The PDK used here is IHP SG13G2 with a modified .lib file: the timing, capacitance and power values were changed, while the .lef, .gds and wire RC files are unchanged. All results below are for the modified .lib, and differ from what the original PDK gives.

File: config.mk
export PLATFORM = ihp-sg13g2
export DESIGN_NAME = demux_stream_n
export DESIGN_NICKNAME = d
export VERILOG_FILES = /design/src/rtl/demux_stream_n.sv
export SDC_FILE = /design/constraint.sdc
export NUM_CORES = 1
export LEC_CHECK = 0
export BUFFER_PORTS_ARGS = -buffer_cell sg13g2_buf_4
export CAP_MARGIN = 40
export CELL_PAD_IN_SITES_DETAIL_PLACEMENT = 0
export CELL_PAD_IN_SITES_GLOBAL_PLACEMENT = 1
export CORE_ASPECT_RATIO = 1.75
export CORE_MARGIN = 24
export CORE_UTILIZATION = 44
export CTS_BUF_LIST = sg13g2_buf_4
export CTS_CLUSTER_SIZE = 4
export DETAILED_ROUTE_END_ITERATION = 7
export LIB_FILES = /design/modified/sg13g2_stdcell_typ_1p20V_25C.lib
export PLACE_DENSITY = 0.85
export RECOVER_POWER = 50
export SKIP_CTS_REPAIR_TIMING = 1
export SYNTH_ARGS = -nofsm -noshare
export SYNTH_HDL_FRONTEND = slang
export SYNTH_SLANG_ARGS = --single-unit
File: constraint.sdc
create_clock -name clk -period 1.92 [get_ports clk]
set_input_delay 0.096 -clock clk [delete_from_list [all_inputs] [get_ports clk]]
set_output_delay 0.096 -clock clk [all_outputs]
set_load 0.05 [all_outputs]
File: src/rtl/demux_stream_n.sv
// Registered 1-to-N stream demultiplexer with broadcast mode and a saturating
// counter of words whose select falls outside the channel range.
module demux_stream_n #(
    parameter int WIDTH    = 8,
    parameter int CHANNELS = 8,
    parameter int SEL_W    = 3
) (
    input  logic                      clk,
    input  logic                      reset,
    input  logic                      enable,
    input  logic [WIDTH-1:0]          in_data,
    input  logic [SEL_W-1:0]          in_sel,
    input  logic                      in_bcast,
    input  logic                      in_valid,
    output logic                      in_ready,
    output logic [CHANNELS*WIDTH-1:0] out_data,
    output logic [CHANNELS-1:0]       out_valid,
    input  logic [CHANNELS-1:0]       out_ready,
    output logic [7:0]                drop_count
);

    logic [CHANNELS-1:0]       vld_q, vld_d;
    logic [CHANNELS*WIDTH-1:0] data_q, data_d;
    logic [7:0]                drop_q, drop_d;

    logic [CHANNELS-1:0] free_w;
    logic [CHANNELS-1:0] dec_w;
    logic [CHANNELS-1:0] load_w;
    logic                in_range_w;
    logic                accept_w;
    logic                drop_inc_w;

    // An out-of-range select shifts the single one off the top, leaving no hit.
    assign dec_w      = {{(CHANNELS-1){1'b0}}, 1'b1} << in_sel;
    assign in_range_w = (32'(in_sel) < CHANNELS);
    assign free_w     = ~vld_q | out_ready;

    always_comb begin
        in_ready = 1'b0;
        if (!enable)
            in_ready = 1'b0;
        else if (in_bcast)
            in_ready = &free_w;
        else if (in_range_w)
            in_ready = |(free_w & dec_w);
        else
            in_ready = 1'b1;
    end

    assign accept_w   = in_valid && in_ready;
    assign load_w     = accept_w ? (in_bcast ? {CHANNELS{1'b1}} : dec_w) : '0;
    assign drop_inc_w = accept_w && !in_bcast && !in_range_w;

    // A load wins over a drain, so a busy channel can accept one word per cycle.
    always_comb begin
        vld_d  = load_w | (vld_q & ~out_ready);
        data_d = data_q;
        for (int i = 0; i < CHANNELS; i++) begin
            if (load_w[i])
                data_d[i*WIDTH +: WIDTH] = in_data;
        end
        drop_d = drop_q;
        if (drop_inc_w && (drop_q != 8'hFF))
            drop_d = drop_q + 8'd1;
    end

    always_ff @(posedge clk) begin
        if (reset) begin
            vld_q  <= '0;
            data_q <= '0;
            drop_q <= '0;
        end else begin
            vld_q  <= vld_d;
            data_q <= data_d;
            drop_q <= drop_d;
        end
    end

    assign out_valid  = vld_q;
    assign out_data   = data_q;
    assign drop_count = drop_q;

endmodule

File: ihp-sg13g2_excerpts/config.mk
# From ihp-sg13g2/config.mk (excerpt)
# A value set with ?= is a default, which the design's own settings replace.
export DONT_USE_CELLS += \
sg13g2_lgcp_1 \
sg13g2_sighold \
sg13g2_slgcp_1 \
sg13g2_dfrbp_2
export IO_PLACER_V ?= Metal2
export IO_PLACER_H ?= Metal3
export MIN_ROUTING_LAYER    ?= Metal2
export MAX_ROUTING_LAYER    ?= Metal5
File: ihp-sg13g2_excerpts/tech.lef
# From ihp-sg13g2/lef/sg13g2_tech.lef (excerpt)
LAYER Metal1
  TYPE ROUTING ;
  DIRECTION HORIZONTAL ;
  PITCH 0.42 ;
  WIDTH 0.16 ;
END Metal1
LAYER Metal2
  TYPE ROUTING ;
  DIRECTION VERTICAL ;
  PITCH 0.48 ;
  WIDTH 0.20 ;
END Metal2
LAYER Metal3
  TYPE ROUTING ;
  DIRECTION HORIZONTAL ;
  PITCH 0.42 ;
  WIDTH 0.20 ;
END Metal3
LAYER Metal4
  TYPE ROUTING ;
  DIRECTION VERTICAL ;
  PITCH 0.48 ;
  WIDTH 0.20 ;
END Metal4
LAYER Metal5
  TYPE ROUTING ;
  DIRECTION HORIZONTAL ;
  PITCH 0.42 ;
  WIDTH 0.20 ;
END Metal5
# From ihp-sg13g2/lef/sg13g2_stdcell.lef (excerpt)
SITE CoreSite
  CLASS CORE ;
  SIZE 0.48 BY 3.78 ;
END CoreSite
File: ihp-sg13g2_excerpts/setRC.tcl
# From ihp-sg13g2/setRC.tcl (excerpt)
# kohm/um and pF/um, for estimates until the routed wires are extracted.
set_layer_rc -layer Metal2 -resistance 2.53519E-03 -capacitance 1.69121E-04
set_layer_rc -layer Metal3 -resistance 1.54329E-03 -capacitance 1.82832E-04
set_layer_rc -layer Metal4 -resistance 6.31424E-04 -capacitance 1.66454E-04
set_layer_rc -layer Metal5 -resistance 6.84051E-04 -capacitance 8.57431E-05
set_wire_rc -signal -resistance 2.07259E-03 -capacitance 1.73072E-04
set_wire_rc -clock -resistance 2.48603E-03 -capacitance 1.44812E-04
File: ihp-sg13g2_excerpts/modified/cells.lib
/* modified .lib (not the original values) */
/* An excerpt, not the whole library; the values are the modified ones that the flow read. Cells:
   for some kinds of gate, the type with the most instances after synthesis of run 1. It also covers
   part of the worst setup path after layout of run 1. Delay tables are given for some arcs of that
   path, cut to the rows and columns near its slews and loads. The other tables are samples, cut to
   their first index points. Other cells, attributes and tables are omitted. */
/* /design/modified/sg13g2_stdcell_typ_1p20V_25C.lib (modified) */
library (sg13g2_stdcell_typ_1p20V_25C) {
  delay_model : table_lookup;
  capacitive_load_unit (1,pf);
  leakage_power_unit : "1pW";
  time_unit : "1ns";
  voltage_unit : "1V";
  nom_voltage : 1.2;
  power_lut_template (POWER_7x7ds1) {
    variable_1 : input_transition_time;
    variable_2 : total_output_net_capacitance;
  }
  lu_table_template (TIMING_DELAY_7x7ds1) {
    variable_1 : input_net_transition;
    variable_2 : total_output_net_capacitance;
  }
  power_lut_template (passive_POWER_7x1ds1) {
    variable_1 : input_transition_time;
  }
  cell (sg13g2_a21oi_1) {
    area : 9.072;
    cell_leakage_power : 252.994;
    pin (Y) {
      direction : "output";
      function : "!((A1*A2)+B1)";
    }
    pin (A1) {
      direction : "input";
      capacitance : 0.00313448;
      rise_capacitance : 0.00310536;
      fall_capacitance : 0.0031636;
    }
    pin (A2) {
      direction : "input";
      capacitance : 0.00317147;
      rise_capacitance : 0.00321965;
      fall_capacitance : 0.00312329;
    }
    pin (B1) {
      direction : "input";
      capacitance : 0.00299342;
      rise_capacitance : 0.00306675;
      fall_capacitance : 0.0029201;
    }
  }
  cell (sg13g2_a21oi_2) {
    area : 14.5152;
    pin (Y) {
      direction : "output";
      function : "!((A1*A2)+B1)";
      timing () {
        related_pin : "A1";
        timing_sense : negative_unate;
        timing_type : combinational;
        cell_fall (TIMING_DELAY_7x7ds1) {
          index_1 ("0.0186, 0.0966");
          index_2 ("0.001, 0.0468");
          values ( \
            "0.0620825, 0.229842", \
            "0.109605, 0.302135" \
          );
        }
      }
    }
    pin (A1) {
      direction : "input";
      capacitance : 0.00604556;
      rise_capacitance : 0.00598843;
      fall_capacitance : 0.00610268;
    }
    pin (A2) {
      direction : "input";
      capacitance : 0.00632349;
      rise_capacitance : 0.00641821;
      fall_capacitance : 0.00622877;
    }
    pin (B1) {
      direction : "input";
      capacitance : 0.00586571;
      rise_capacitance : 0.00601292;
      fall_capacitance : 0.0057185;
    }
  }
  cell (sg13g2_buf_1) {
    area : 7.2576;
    cell_leakage_power : 302.269;
    pin (X) {
      direction : "output";
      function : "A";
    }
    pin (A) {
      direction : "input";
      capacitance : 0.00289714;
      rise_capacitance : 0.00293469;
      fall_capacitance : 0.00285958;
    }
  }
  cell (sg13g2_buf_8) {
    area : 23.5872;
    pin (X) {
      direction : "output";
      function : "A";
      timing () {
        related_pin : "A";
        timing_sense : positive_unate;
        timing_type : combinational;
        cell_fall (TIMING_DELAY_7x7ds1) {
          index_1 ("0.0186, 0.0966, 0.174, 0.3294");
          index_2 ("0.001, 0.1872");
          values ( \
            "0.0914092, 0.186447", \
            "0.145287, 0.242079", \
            "0.181159, 0.281088", \
            "0.232977, 0.339995" \
          );
        }
      }
    }
    pin (A) {
      direction : "input";
      capacitance : 0.0109642;
      rise_capacitance : 0.0111473;
      fall_capacitance : 0.0107811;
    }
  }
  cell (sg13g2_dfrbpq_1) {
    area : 48.9888;
    cell_leakage_power : 898.508;
    pin (Q) {
      direction : "output";
      function : "IQ";
    }
    pin (CLK) {
      direction : "input";
      capacitance : 0.00390525;
      rise_capacitance : 0.00418678;
      fall_capacitance : 0.00357679;
      internal_power () {
        rise_power (passive_POWER_7x1ds1) {
          index_1 ("0.0186, 0.0966");
          values ( \
            "0.0206575, 0.0199351" \
          );
        }
      }
    }
    pin (D) {
      direction : "input";
      capacitance : 0.00200166;
      rise_capacitance : 0.00198744;
      fall_capacitance : 0.00201591;
    }
    pin (RESET_B) {
      direction : "input";
      capacitance : 0.00717219;
      rise_capacitance : 0.00718619;
      fall_capacitance : 0.00716052;
    }
    ff (IQ,IQN) {
      clear : "RESET_B'";
      clocked_on : "CLK";
      next_state : "D";
    }
  }
  cell (sg13g2_dfrbpq_2) {
    area : 50.8032;
    pin (Q) {
      direction : "output";
      function : "IQ";
      timing () {
        related_pin : "CLK";
        timing_sense : non_unate;
        timing_type : rising_edge;
        cell_rise (TIMING_DELAY_7x7ds1) {
          index_1 ("0.0186, 0.0966");
          index_2 ("0.001, 0.0468");
          values ( \
            "0.177528, 0.2536", \
            "0.21733, 0.293392" \
          );
        }
      }
    }
    pin (CLK) {
      direction : "input";
      capacitance : 0.00391847;
      rise_capacitance : 0.00420049;
      fall_capacitance : 0.00358945;
    }
    pin (D) {
      direction : "input";
      capacitance : 0.00200682;
      rise_capacitance : 0.0019928;
      fall_capacitance : 0.00202087;
    }
    pin (RESET_B) {
      direction : "input";
      capacitance : 0.00723432;
      rise_capacitance : 0.00724892;
      fall_capacitance : 0.00722215;
    }
    ff (IQ,IQN) {
      clear : "RESET_B'";
      clocked_on : "CLK";
      next_state : "D";
    }
  }
  cell (sg13g2_inv_1) {
    area : 5.4432;
    cell_leakage_power : 108.996;
    pin (Y) {
      direction : "output";
      function : "!(A)";
      timing () {
        related_pin : "A";
        timing_sense : negative_unate;
        timing_type : combinational;
        cell_rise (TIMING_DELAY_7x7ds1) {
          index_1 ("0.0186, 0.0966");
          index_2 ("0.001, 0.0234");
          values ( \
            "0.0234438, 0.0967825", \
            "0.0454101, 0.145212" \
          );
        }
      }
    }
    pin (A) {
      direction : "input";
      capacitance : 0.00341227;
      rise_capacitance : 0.00347385;
      fall_capacitance : 0.00335069;
    }
  }
  cell (sg13g2_mux2_1) {
    area : 18.144;
    cell_leakage_power : 325.167;
    pin (X) {
      direction : "output";
      function : "(!S*A0)+(S*A1)";
      timing () {
        related_pin : "A0";
        timing_sense : positive_unate;
        timing_type : combinational;
        cell_rise (TIMING_DELAY_7x7ds1) {
          index_1 ("0.0186, 0.0966, 0.174");
          index_2 ("0.001, 0.0234, 0.039");
          values ( \
            "0.099536, 0.188509, 0.244435", \
            "0.144279, 0.233672, 0.289719", \
            "0.174726, 0.265244, 0.321472" \
          );
        }
      }
      internal_power () {
        related_pin : "S";
        rise_power (POWER_7x7ds1) {
          index_1 ("0.0186, 0.0966");
          index_2 ("0.001, 0.0234");
          values ( \
            "0.0111644, 0.0116326", \
            "0.0110521, 0.0114965" \
          );
        }
      }
    }
    pin (A0) {
      direction : "input";
      capacitance : 0.00375374;
      rise_capacitance : 0.00381106;
      fall_capacitance : 0.00369641;
    }
    pin (A1) {
      direction : "input";
      capacitance : 0.00389422;
      rise_capacitance : 0.00395132;
      fall_capacitance : 0.00383713;
    }
    pin (S) {
      direction : "input";
      capacitance : 0.00681792;
      rise_capacitance : 0.0068804;
      fall_capacitance : 0.00675544;
    }
  }
  cell (sg13g2_nand2b_1) {
    area : 9.072;
    cell_leakage_power : 357.558;
    pin (Y) {
      direction : "output";
      function : "!(!A_N*B)";
      timing () {
        related_pin : "B";
        timing_sense : negative_unate;
        timing_type : combinational;
        cell_rise (TIMING_DELAY_7x7ds1) {
          index_1 ("0.0186, 0.0966");
          index_2 ("0.001, 0.0234");
          values ( \
            "0.027203, 0.0941067", \
            "0.0544328, 0.139181" \
          );
        }
      }
    }
    pin (A_N) {
      direction : "input";
      capacitance : 0.00248882;
      rise_capacitance : 0.00252203;
      fall_capacitance : 0.00245561;
    }
    pin (B) {
      direction : "input";
      capacitance : 0.00335816;
      rise_capacitance : 0.00348952;
      fall_capacitance : 0.00322681;
    }
  }
  cell (sg13g2_nor2_2) {
    area : 10.8864;
    pin (Y) {
      direction : "output";
      function : "!(A+B)";
      timing () {
        related_pin : "B";
        timing_sense : negative_unate;
        timing_type : combinational;
        cell_fall (TIMING_DELAY_7x7ds1) {
          index_1 ("0.0186, 0.0966, 0.174");
          index_2 ("0.001, 0.0234");
          values ( \
            "0.0211401, 0.0509431", \
            "0.0413376, 0.0931433", \
            "0.0519825, 0.120764" \
          );
        }
      }
    }
    pin (A) {
      direction : "input";
      capacitance : 0.00690595;
      rise_capacitance : 0.00685154;
      fall_capacitance : 0.00696036;
    }
    pin (B) {
      direction : "input";
      capacitance : 0.00666914;
      rise_capacitance : 0.00684383;
      fall_capacitance : 0.00649444;
    }
  }
  cell (sg13g2_nor2b_1) {
    area : 9.072;
    cell_leakage_power : 282.66;
    pin (Y) {
      direction : "output";
      function : "!(A+!B_N)";
      internal_power () {
        related_pin : "B_N";
        rise_power (POWER_7x7ds1) {
          index_1 ("0.0186, 0.0966");
          index_2 ("0.001, 0.0234, 0.039");
          values ( \
            "0.00615583, 0.00639181, 0.00637496", \
            "0.00601527, 0.00631732, 0.0064495" \
          );
        }
      }
    }
    pin (A) {
      direction : "input";
      capacitance : 0.00347894;
      rise_capacitance : 0.00356688;
      fall_capacitance : 0.003391;
    }
    pin (B_N) {
      direction : "input";
      capacitance : 0.00269646;
      rise_capacitance : 0.00273239;
      fall_capacitance : 0.00266053;
    }
  }
  cell (sg13g2_or2_2) {
    area : 10.8864;
    cell_leakage_power : 420.298;
    pin (X) {
      direction : "output";
      function : "(A+B)";
      timing () {
        related_pin : "A";
        timing_sense : positive_unate;
        timing_type : combinational;
        cell_rise (TIMING_DELAY_7x7ds1) {
          index_1 ("0.0186, 0.0966, 0.174");
          index_2 ("0.001, 0.0468");
          values ( \
            "0.0992003, 0.205899", \
            "0.161102, 0.268945", \
            "0.203388, 0.314424" \
          );
        }
      }
    }
    pin (A) {
      direction : "input";
      capacitance : 0.00299643;
      rise_capacitance : 0.00298213;
      fall_capacitance : 0.00301074;
    }
    pin (B) {
      direction : "input";
      capacitance : 0.00278603;
      rise_capacitance : 0.00284996;
      fall_capacitance : 0.00272209;
    }
  }
  cell (sg13g2_tiehi) {
    area : 7.2576;
    cell_leakage_power : 75.4859;
    pin (L_HI) {
      direction : "output";
      function : "1";
    }
  }
}
(results with the modified .lib)
After elaboration in Yosys (flattened, before gate mapping) --
Index checks and enable logic that the tools add are counted.
Operators by class: bitwise operators 6, reduce and logical (&&, ||, !) cells 3, shift-type cells 1, mux-type cells 4
Operator list (count):
- 8-bit bitwise AND | 2
- 8-bit two-way mux | 2
- 8-bit NOT | 2
- 8-bit bitwise OR | 2
- 8-bit AND reduction | 1
- 8-bit OR reduction | 1
- 1-bit by 3-bit << shifter with 8-bit output, first input constant | 1
- 1-bit two-way mux | 2
- 1-bit logical AND | 1
Storage, ports and cells: input bits 24, word-level logic and storage cells 23, register bits after elaboration 72

Logic depth before layout (Yosys ltp) --
Gate-level depths: netlist of run 1.
depth after elaboration 9, mapped depth 8, mapped depth without buffers 6

Worst setup path before layout of run 1 --
Ideal clock, no wire load.
path kind register -> register, start point reg vld_q[4], in the netlist out_valid[4], end point reg data_q[0], in the netlist out_data[0], arrival time 1594 ps, stages on the path, launching flop included 9, clock period less this slack 1729 ps, library setup time 135 ps, setup slack 191 ps, cells stage by stage dfrbpq_1 -> nor2b_1 -> nor3_1 -> nor4_1 -> nand3_1 -> buf_4 -> a21oi_2 -> buf_8 -> mux2_1
On the way: longest elaborated chain between the ends 8
Ends and longest elaborated chain:
- start, declared | line 22 | logic [CHANNELS-1:0] vld_q, vld_d;
- start signal, assigned | line 73 | vld_q <= vld_d;
- 8-bit NOT * | line 36 | assign free_w = ~vld_q | out_ready;
- 8-bit bitwise OR * | line 36
- 8-bit bitwise AND | line 45 | in_ready = |(free_w & dec_w);
- 8-bit OR reduction | line 45
- 1-bit two-way mux * | line 42 | else if (in_bcast)
- 1-bit two-way mux * | line 40 | if (!enable)
- 1-bit logical AND * | line 50 | assign accept_w = in_valid && in_ready;
- 8-bit two-way mux * | line 51 | assign load_w = accept_w ? (in_bcast ? {CHANNELS{1'b1}} : dec_w) : '0;
- end signal, assigned | line 74 | data_q <= data_d;
- end, declared | line 23 | logic [CHANNELS*WIDTH-1:0] data_q, data_d;
Mark *: on every way between the ends. The rest lies on a longest branch, timed or not. A chain may end at the register's enable or synchronous reset.

Final worst setup path of run 1 --
start point reg vld_q[7], in the netlist out_valid[7], end point out in_ready
On the way: longest elaborated chain between the ends 6
Ends and longest elaborated chain:
- 8-bit NOT * | line 36
- 8-bit bitwise OR * | line 36
- 8-bit bitwise AND | line 45
- 8-bit OR reduction | line 45
- 1-bit two-way mux * | line 42
- 1-bit two-way mux * | line 40
- end, declared | line 15 | output logic in_ready,
Marks and branches as above.

Cells and area after synthesis of run 1, for the excerpt's cell types --
Cells by type:
- nor2b_1 | count 79, area 716.7 µm²
- dfrbpq_1 | count 72, area 3527.2 µm²
- mux2_1 | count 64, area 1161.2 µm²
- buf_1 | count 17, area 123.4 µm²
- nand2b_1 | count 11, area 99.8 µm²
- a21oi_1 | count 10, area 90.7 µm²
- buf_8 | count 9, area 212.3 µm²
- a21oi_2 | count 8, area 116.1 µm²
- inv_1 | count 2, area 10.9 µm²
- nor2_2 | count 1, area 10.9 µm²
- or2_2 | count 1, area 10.9 µm²
- tiehi | count 1, area 7.3 µm²
- other types (10) | count 28, area 270.3 µm²
- all cells | count 303, area 6357.7 µm²

Cell delays on the worst setup path of the routed design of run 1 --
Loads are pin plus wire capacitance. Wire resistance can move a delay away from a plain table lookup.
Start of the path: path kind register -> output, launch clock arrival 0.4783 ns
Arcs:
- dfrbpq_2 | arc CLK to Q, edge in and out rise to rise, input wire delay 0.0000 ns, input slew 0.0741 ns, fanout 3, output load 0.0122 pF, cell delay 0.2245 ns, output arrival 0.7028 ns
- nor2b_2 | arc B_N to Y, edge in and out rise to rise, input wire delay 0.0001 ns, input slew 0.0410 ns, fanout 2, output load 0.0194 pF, cell delay 0.1536 ns, output arrival 0.8564 ns
- nor2_2 | arc B to Y, edge in and out rise to fall, input wire delay 0.0005 ns, input slew 0.1023 ns, fanout 1, output load 0.0121 pF, cell delay 0.0684 ns, output arrival 0.9253 ns
- nor4_2 | arc A to Y, edge in and out fall to rise, input wire delay 0.0003 ns, input slew 0.0444 ns, fanout 1, output load 0.0052 pF, cell delay 0.1546 ns, output arrival 1.0802 ns
- nand3_1 | arc A to Y, edge in and out rise to fall, input wire delay 0.0001 ns, input slew 0.1152 ns, fanout 2, output load 0.0096 pF, cell delay 0.1368 ns, output arrival 1.2172 ns
- buf_2 | arc A to X, edge in and out fall to fall, input wire delay 0.0001 ns, input slew 0.1155 ns, fanout 3, output load 0.0213 pF, cell delay 0.1900 ns, output arrival 1.4073 ns
- nand2b_1 | arc B to Y, edge in and out fall to rise, input wire delay 0.0005 ns, input slew 0.0676 ns, fanout 1, output load 0.0087 pF, cell delay 0.0713 ns, output arrival 1.4790 ns
- a21oi_2 | arc A1 to Y, edge in and out rise to fall, input wire delay 0.0001 ns, input slew 0.0584 ns, fanout 1, output load 0.0132 pF, cell delay 0.1342 ns, output arrival 1.6134 ns
- buf_8 | arc A to X, edge in and out fall to fall, input wire delay 0.0002 ns, input slew 0.1124 ns, fanout 1, output load 0.0560 pF, cell delay 0.1809 ns, output arrival 1.7945 ns
End of the path: arrival time 1.7956 ns, required time 1.8240 ns, setup slack 0.0284 ns

(results with the modified .lib)
==> results of run 1 <==
## cell usage after synthesis, types with 2 or more instances
cell type,n,area (µm²)
a21oi_2,8,116
nor3_1,8,72.6
a21oi_1,10,90.7
nand2b_1,11,99.8
buf_1,17,123
mux2_1,64,1160
dfrbpq_1,72,3530
nor4_1,8,87.1
buf_8,9,212
nand3_1,2,18.1
nor2b_1,79,717
nor2_1,4,29.0
inv_1,2,10.9
## routing by layer
layer | GRT usage | wire length, µm | part of all wire
Metal5 | 0 | 0 | 0
Metal4 | 0.00146 | 445 | 0.031
Metal3 | 0.101 | 5940 | 0.42
Metal2 | 0.180 | 7870 | 0.55
## kinds of logic after synthesis
kind of cell / after synthesis / share of synthesized area
compound gates: 18 / 0.0325
buf+inv: 29 / 0.0568
simple gates: 118 / 0.171
flops: 72 / 0.555
other cells: 2 / 0.00228
mux: 64 / 0.183
## critical path, delay by kind of cell (launching register included)
family                 cells  cell delay (ns)
AOI/OAI and AO/OA          1             0.13
buffers and inverters      2             0.37
DFF                        1             0.22
and+or+nand+nor            5             0.58
## where the power goes
part / internal [W] / switching, W
clock network: 0.000425 / 0.000426
logic: 0.000260 / 0.000284
registers: 0.00390 / 0.0000246
## per-stage QoR
step,setup slack (ns),utilization,power (W)
6_report,0.0284,0.627,0.00532
5_1_grt,-0.0966,0.627,0.00542
4_1_cts,-0.159,0.612,0.00531
3_5_place_dp,0.0649,0.591,0.00452
3_3_place_gp,0.0776,0.591,0.00452
2_1_floorplan,0.191,-,0.00435
## sequential cells by signal (all words and copies together), names as in the netlist
register,flops
out_valid,8
out_data,64
## path summary, 6_finish.rpt
path                                     to  cells past startpoint  slack, ns
setup reg to reg  out_data[61]$_SDFFE_PP0P_                      9       0.05
setup / recovery                   in_ready                      8       0.03
hold reg to reg     out_valid[3]$_SDFF_PP0_                      2       0.40
hold / removal      out_valid[2]$_SDFF_PP0_                      3       0.04
## placed cells by master, fill, tap and decap left out
master and n:
nor2_1 3, buf_1 33, nor4_2 2, nand2b_1 11
or2_2 1, dfrbpq_1 67, dlygate4sd3_1 7, nor3_1 7
nor2b_2 6, nor4_1 6, mux2_1 64, buf_8 10
nand2_2 1, nand2_1 1, nand4_1 1, nand3b_1 1
buf_2 3, tiehi 72, nand3_1 2, dfrbpq_2 5
nor2b_1 73, nor3_2 1, nor2_2 2, a21oi_2 10
a21oi_1 8, tielo 8, buf_4 104, inv_1 10
## final cells by class
type	instances	area, µm²
clock buffer	17	247
clock inverter	8	43.5
fill	736	5240
inverter	2	10.9
multi-input combinational	200	2520
sequential	72	3540
tie	80	581
timing repair buffer	140	1880
==> impl_metrics.csv, run 1 <==
group,metric,value,unit
global_routing,maximum_number_of_pins_on_one_net_before_global_route_repair,17,
layout,post_layout_nonfiller_instances,519,
worst_setup_path,critPathLaunchType,"flop",
sta,timing.final.crit_share,0.985,
floorplanning,floorplan_die_width,139,µm
detailed_routing,drt-vias-per-instance,5.09,
layout,insertedDiodeCount,0,
yosys,synth_area_per_cell,21.0,µm²
worst_setup_path,endpoint_kind,"output pin",
detailed_routing,route.detailed.drc,0,
placed_design,place.gp.congestion,0.567,
power_and_ir_drop,irDropWorstVdd,5350,µV
power_and_ir_drop,power_leakage,609,nW
sta,maxSlewViolCount,0,
detailed_routing,routedWlPerCell,27.5,µm
sta,setup_tns,0,ns
clock_tree,worst_setup_hold_path_clk_slew,0.07,ns
sta,post-route-min-period,1.89,ns
layout,post-route-cell-area,0.00882,mm²
run_status,status,"finished with violations",
yosys,ys_seq_elements,72,
floorplanning,num_rows,41,
yosys,ys_seq_area_frac,0.555,
global_routing,first_global_vias,2748,
run_status,violations,"fanout limit",
floorplanning,initial_utilization,0.452,
worst_setup_path,crit_path_cells,"nor2b_2, nor2_2, nor4_2, nand3_1, buf_2, nand2b_1, a21oi_2, buf_8",
clock_tree,cts.path.max_buffers,2,
sta,report.final.setup_viol,0,
worst_setup_path,path_class,"flop to output pin",
global_routing,grt_usage,0.0680,
placed_design,hpwl,11400,µm
worst_setup_path,worst-path-max-fanout,3,
layout,area_delta_synth_final,38.7,%
worst_setup_path,timing.critical_path.arrival,1.80,ns
detailed_routing,drt_iter0_markers,100,
global_routing,wire_length_of_the_first_global_routing_pass,20700,µm
placed_design,io_buffer_count,96,
layout,nNetsFinal,537,
layout,drive_above_1_share,0.279,
sta,drv_fanout,1,
sta,worst_hold_slack,0.0359,ns
yosys,synth_flop_cell,"dfrbpq_1",
sta,grt_setup_unrepaired,"yes",
placed_design,post-place-cells,480,
hold_path,min_from,"out_ready[2]",
worst_setup_path,critical_path.reg2reg.startpoint,"out_valid[7]$_SDFF_PP0_",
clock_tree,clock-sinks,72,
floorplanning,num_tap_cells,0,
sta,slew_headroom,0.761,
worst_setup_path,critical-path-slowest-cell,"dfrbpq_2",
clock_tree,ctsRootBufferMaster,"buf_4",
floorplanning,fp.dieArea,0.0287,mm²
floorplanning,die-height,207,µm
yosys,synth_cells,303,
hold_path,timing.hold.worst.class,"primary input to flop",
detailed_routing,detail-route-antenna-nets,0,
clock_tree,worst_skew_pair.late_latency,0.48,ns
placed_design,dpl_cell_area,0.00831,mm²
detailed_routing,final_wirelength,14300,µm
yosys,post_synth_instance_area,0.00636,mm²
sta,timing.clock.skew,0.00967,ns
detailed_routing,routed-via-count,2642,
clock_tree,cts_inserted_buffers,17,
power_and_ir_drop,cellPowerDensity,603,mW/mm²
worst_setup_path,startpoint,"out_valid[7]$_SDFF_PP0_",
sta,transition_time_at_the_pin_with_the_least_slew_margin,0.600,ns
floorplanning,ports_placed_on_the_boundary,105,
worst_setup_path,critical_path_required,1.82,ns
yosys,synth.distinct_cells,22,
floorplanning,design.core.area,0.0141,mm²
clock_tree,cts_tree,"done",
sta,max_freq,529,MHz
detailed_routing,dr.pass1.iters,4,
sta,report.final.hold_viol_count,0,
worst_setup_path,cpPeakStageDelay,0.22,ns
global_routing,antenna_found_initial,0,
flow_run,drv.max_cap_violation_count,0,
global_routing,overflow,0,
yosys,yosys_warnings,1,
clock_tree,h-tree-depth,4,
Power figures use the tool's default switching activity.
==> run 2: changes to the inputs <==
--- a/config.mk
+++ b/config.mk
@@ -18,6 +18,7 @@
 export LIB_FILES = /design/modified/sg13g2_stdcell_typ_1p20V_25C.lib
 export PLACE_DENSITY = 0.85
 export RECOVER_POWER = 50
+export SETUP_SLACK_MARGIN = 0.5
 export SKIP_CTS_REPAIR_TIMING = 1
 export SYNTH_ARGS = -nofsm -noshare
 export SYNTH_HDL_FRONTEND = slang
(results with the modified .lib)
==> run 2 against run 1 <==
- the run still ends with fanout limit unresolved
- register-to-register slack better by 0.04 ns
- final area shrank 2.7%
- clock power grew 26%
- global-route usage increased by 0.12 points
- largest cell class unchanged
- highest routed layer unchanged
==> impl_metrics.csv, run 2 (synthesized netlist as in run 1, its figures left out) <==
group,metric,value,unit
run_status,status,"finished with violations",
run_status,violations,"fanout limit",
placed_design,hpwl,11200,µm
global_routing,overflow,0,
detailed_routing,final_wirelength,14200,µm
clock_tree,cts.path.max_buffers,2,
flow_run,drv.max_cap_violation_count,0,
sta,timing.clock.skew,0.0136,ns
clock_tree,clock-sinks,72,
layout,largest_reg_flops,64,
worst_setup_path,path_delay_family,"simple AND/OR/NAND/NOR gates",
sta,maxSlewViolCount,0,
clock_tree,worst_skew_pair.late_latency,0.49,ns
global_routing,wire_length_of_the_first_global_routing_pass,20900,µm
worst_setup_path,cpPeakStageDelay,0.22,ns
worst_setup_path,path_class,"flop to output pin",
layout,drive_above_1_share,0.203,
clock_tree,ctsRootBufferMaster,"buf_4",
placed_design,place.gp.congestion,0.544,
global_routing,grt_usage,0.0692,
sta,report.final.setup_viol,0,
detailed_routing,route.metal3.wl,5980,µm
power_and_ir_drop,irDropWorstVdd,4130,µV
floorplanning,num_rows,41,
sta,slew_headroom,0.756,
layout,utilization,0.610,
sta,post-route-min-period,1.87,ns
sta,max_freq,535,MHz
layout,fillerInstances,776,
sta,drv_fanout,1,
detailed_routing,sum_of_routed_wire_segments_on_metal2,8010,µm
clock_tree,cts_tree,"done",
worst_setup_path,timing.critical_path.arrival,1.77,ns
detailed_routing,detail-route-antenna-nets,0,
global_routing,maximum_number_of_pins_on_one_net_before_global_route_repair,17,
worst_setup_path,critical_path.n_buffers_inverters,2,
clock_tree,h-tree-depth,4,
worst_setup_path,critPathLaunchType,"flop",
layout,nNetsFinal,539,
floorplanning,fp.dieArea,0.0287,mm²
layout,insertedDiodeCount,0,
layout,area_delta_synth_final,35.0,%
floorplanning,die-height,207,µm
global_routing,first_global_vias,2815,
detailed_routing,routedWlPerCell,27.0,µm
detailed_routing,route.detailed.drc,0,
detailed_routing,drt_iter0_markers,99,
placed_design,dpl_cell_area,0.00829,mm²
floorplanning,initial_utilization,0.452,
sta,grt_setup_unrepaired,"yes",
detailed_routing,dr.pass1.iters,4,
sta,timing.final.crit_share,0.973,
detailed_routing,drt-vias-per-instance,5.06,
power_and_ir_drop,power_leakage,591,nW
placed_design,io_buffer_count,96,
sta,transition_time_at_the_pin_with_the_least_slew_margin,0.611,ns
clock_tree,worst_setup_hold_path_clk_slew,0.08,ns
worst_setup_path,worst-path-max-fanout,4,
floorplanning,floorplan_die_width,139,µm
detailed_routing,metal4_wirelength,250,µm
layout,layout.cells.most_common_list,"buf_1 (86), nor2b_1 (74), tiehi (72)",
worst_setup_path,critical_path_required,1.82,ns
clock_tree,cts_inserted_buffers,17,
worst_setup_path,endpoint_kind,"output pin",
worst_setup_path,crit_path_cells,"nor2b_2, nor3_2, nor4_2, nand3_1, buf_2, nand2b_1, a21oi_2, buf_8",
worst_setup_path,critical-path-slowest-cell,"dfrbpq_2",
layout,final_common_cell,"buf_1",
layout,post-route-cell-area,0.00858,mm²
floorplanning,num_tap_cells,0,
detailed_routing,routed-via-count,2673,
hold_path,timing.hold.worst.class,"primary input to flop",
power_and_ir_drop,cellPowerDensity,640,mW/mm²
floorplanning,ports_placed_on_the_boundary,105,
floorplanning,design.core.area,0.0141,mm²
global_routing,antenna_found_initial,0,
sta,report.final.hold_viol_count,0,
run 2: cell types whose count changed in the layout (fill, tap and decap cells not counted), sizes merged:
cell,change
dlygate4sd3,+1
buf,+9
inv,-1
run 2: stage by stage:
stage	hold slack [ns]	instances	total power (W)	setup slack, ns	TNS, ns
floorplan	0.282	381	0.00436	0.286	0
global placement	0.378	480	0.00452	0.0653	0
detailed placement	0.371	480	0.00452	-0.00960	-0.0216
CTS	-0.106	512	0.00553	-0.0943	-0.274
global route	0.0924	528	0.00561	-0.0772	-0.188
finish	0.119	528	0.00549	0.0522	0
run 2: final cells by class:
type	count	area, µm²	area share
sequential	72	3540	0.413
inverter	2	10.9	0.00127
timing repair buffer	142	1500	0.175
multi-input combinational	200	2550	0.297
clock buffer	25	363	0.0423
clock inverter	7	38.1	0.00444
tie	80	581	0.0677
run 2: per-layer routing:
layer   vias to the layer above  global-route usage  share of wire
Metal4                        0            0.000650          0.018
Metal2                     1198               0.184           0.56
Metal1                     1432                   -              -
Metal3                       43               0.102           0.42
Metal5                        -                   0              0
run 2: worst paths after layout:
kind / startpoint / to / slack (ns) / depth (start not counted)
worst max-delay path: out_valid[0]$_SDFF_PP0_ / in_ready / 0.05 / 8
worst max register to register: out_valid[0]$_SDFF_PP0_ / out_data[7]$_SDFFE_PP0P_ / 0.09 / 8
worst min-delay path: in_data[7] / out_data[47]$_SDFFE_PP0P_ / 0.12 / 3
worst min register to register: out_valid[6]$_SDFF_PP0_ / out_valid[6]$_SDFF_PP0_ / 0.41 / 2
run 2: tightest hold or removal path: cells and delay by family:
family	cells	cell delay [ns]
buf+inv	1	0.08
mux	1	0.20
simple gates	1	0.19
run 2: power breakdown:
group | internal (W) | total (W) | switching (W)
sequential | 0.00390 | 0.00392 | 0.0000216
combinational | 0.000223 | 0.000504 | 0.000281
clock | 0.000608 | 0.00107 | 0.000456
==> run 3: changes to the inputs <==
--- a/config.mk
+++ b/config.mk
@@ -9,7 +9,7 @@
 export CAP_MARGIN = 40
 export CELL_PAD_IN_SITES_DETAIL_PLACEMENT = 0
 export CELL_PAD_IN_SITES_GLOBAL_PLACEMENT = 1
-export CORE_ASPECT_RATIO = 1.75
+export CORE_ASPECT_RATIO = 0.5
 export CORE_MARGIN = 24
 export CORE_UTILIZATION = 44
 export CTS_BUF_LIST = sg13g2_buf_4
(results with the modified .lib)
==> run 3 against run 2 <==
- the flow still finishes with violations (fanout limit)
- maximum frequency increased by 5.8%
- sequential share of layout area grew 0.82 points
- final area shrank 1.9%
- worst setup slack improved by 0.10 ns
- hold slack got worse by 0.023 ns
- largest cell class unchanged
- critical endpoint unchanged
==> impl_metrics.csv, run 3 (synthesized netlist as in run 1, its figures left out) <==
group,metric,value,unit
detailed_routing,dr.pass1.iters,4,
detailed_routing,final_wirelength,13900,µm
worst_setup_path,timing.critical_path.arrival,1.67,ns
sta,maxSlewViolCount,0,
global_routing,antenna_found_initial,0,
floorplanning,initial_utilization,0.471,
detailed_routing,routedWlPerCell,26.9,µm
layout,drive_above_1_share,0.173,
clock_tree,clock-sinks,72,
clock_tree,ctsRootBufferMaster,"buf_4",
detailed_routing,drt_iter0_markers,112,
clock_tree,h-tree-depth,4,
detailed_routing,drt-vias-per-instance,5.16,
power_and_ir_drop,portion_of_total_power_attributed_to_the_clock_network,0.189,
global_routing,grt_util_metal3,0.102,
sta,timing.clock.skew,0.00783,ns
global_routing,globalRoutemetal4Util,0,
power_and_ir_drop,internal_power,0.00468,W
clock_tree,cts_tree,"done",
floorplanning,ports_placed_on_the_boundary,105,
hold_path,timing.hold.worst.class,"primary input to flop",
detailed_routing,detail-route-antenna-nets,0,
flow_run,drv.max_cap_violation_count,0,
global_routing,overflow,0,
layout,layout.cells.most_common_list,"buf_1 (88), nor2b_1 (75), tiehi (72)",
global_routing,wire_length_of_the_first_global_routing_pass,20800,µm
global_routing,maximum_number_of_pins_on_one_net_before_global_route_repair,17,
sta,drv_fanout,1,
placed_design,post-place-cells,474,
layout,fillerInstances,709,
layout,post_layout_nonfiller_instances,519,
clock_tree,cts.path.max_buffers,2,
worst_setup_path,critical_path.n_buffers_inverters,1,
power_and_ir_drop,p_sw_frac,0.140,
floorplanning,num_rows,21,
detailed_routing,route.detailed.drc,0,
detailed_routing,sum_of_routed_wire_segments_on_metal2,7810,µm
sta,post-route-min-period,1.77,ns
worst_setup_path,critical-path-slowest-cell,"nand4_1",
power_and_ir_drop,cellPowerDensity,647,mW/mm²
detailed_routing,routed-via-count,2676,
global_routing,peak_usage_layer_in_the_global_routing_report,"Metal2",
global_routing,groute.layer.metal2.usage,0.166,
floorplanning,floorplan_die_width,218,µm
sta,report.final.setup_viol,0,
global_routing,first_global_vias,2847,
run_status,violations,"fanout limit",
sta,slew_headroom,0.775,
worst_setup_path,crit_path_cells,"nor2b_2, nor4_2, nand4_1, a21oi_2, buf_8",
layout,area_delta_synth_final,32.3,%
worst_setup_path,critPathLaunchType,"flop",
worst_setup_path,cpPeakStageDelay,0.26,ns
clock_tree,worst_skew_pair.late_latency,0.48,ns
clock_tree,worst_setup_hold_path_clk_slew,0.08,ns
worst_setup_path,path_class,"flop to output pin",
power_and_ir_drop,fin_total_pwr,0.00544,W
detailed_routing,metal4_wirelength,197,µm
clock_tree,cts_inserted_buffers,17,
layout,nNetsFinal,530,
detailed_routing,route.metal3.wl,5940,µm
layout,insertedDiodeCount,0,
layout,final_common_cell,"buf_1",
sta,setup_tns,0,ns
sta,transition_time_at_the_pin_with_the_least_slew_margin,0.563,ns
global_routing,grt_usage,0.0651,
worst_setup_path,worst-path-max-fanout,3,
placed_design,place.gp.congestion,0.508,
placed_design,hpwl,11100,µm
floorplanning,die-height,133,µm
sta,report.final.hold_viol_count,0,
worst_setup_path,endpoint_kind,"output pin",
power_and_ir_drop,power_leakage,558,nW
placed_design,io_buffer_count,96,
power_and_ir_drop,power.combinational.fraction,0.090,
power_and_ir_drop,irDropWorstVdd,6230,µV
worst_setup_path,critical_path_required,1.82,ns
run_status,status,"finished with violations",
power_and_ir_drop,power.share.sequential,0.720,
sta,max_freq,567,MHz
floorplanning,num_tap_cells,0,
sta,grt_setup_unrepaired,"yes",
floorplanning,design.core.area,0.0135,mm²
floorplanning,fp.dieArea,0.0290,mm²
power_and_ir_drop,switchingPower,0.000760,W
worst_setup_path,path_delay_family,"simple AND/OR/NAND/NOR gates",
layout,largest_reg_flops,64,
sta,timing.final.crit_share,0.919,
run 3: cell types whose count changed in the layout (fill, tap and decap cells not counted), sizes merged:
cell,before,now
buf,159,148
inv,9,11
run 3: cell type report:
class	instances	area, µm²	area share
Clock buffer	23	334	0.0397
Clock inverter	9	49.0	0.00582
Inverter	2	10.9	0.00129
Multi-Input combinational cell	200	2520	0.299
Sequential cell	72	3540	0.421
Tie cell	80	581	0.0690
Timing Repair Buffer	133	1380	0.164
run 3: path summary, 6_finish.rpt:
check,startpoint,end,slack (ns),cells past startpoint
setup / recovery,out_valid[0]$_SDFF_PP0_,in_ready,0.15,5
hold / removal,reset,out_data[60]$_SDFFE_PP0P_,0.1,4
setup reg to reg,out_valid[0]$_SDFF_PP0_,out_data[57]$_SDFFE_PP0P_,0.15,8
hold reg to reg,out_valid[1]$_SDFF_PP0_,out_valid[1]$_SDFF_PP0_,0.40,2
run 3: power by group through the flow:
stage | sequential, W | combinational [W] | clock, W
6_report | 0.00392 | 0.000490 | 0.00103
5_1_grt | 0.00391 | 0.000520 | 0.00112
4_1_cts | 0.00392 | 0.000519 | 0.00105
3_5_place_dp | 0.00401 | 0.000518 | 0
3_3_place_gp | 0.00401 | 0.000514 | 0
2_1_floorplan | 0.00410 | 0.000259 | 0
run 3: stage by stage:
stage          area [µm²]  worst slack [ns]  hold WS, ns   util
3_3_place_gp         8330             0.135        0.380  0.617
3_5_place_dp         8330             0.131        0.380  0.617
6_report             8410             0.155       0.0958  0.624
2_1_floorplan        6960             0.286        0.282      -
4_1_cts              8710             0.116      -0.0962  0.646
5_1_grt              8410            0.0600       0.0774  0.624
run 3: routing by layer:
layer   up-vias  share of wire
Metal3       49           0.43
Metal5        -        0.00036
Metal2     1218           0.56
Metal1     1407              -
Metal4        2          0.014
run 3: worst min-delay path, stage by stage:
cell	delay [ns]
buf_4	0.13
buf_8	0.14
nor2b_1	0.04
mux2_1	0.14
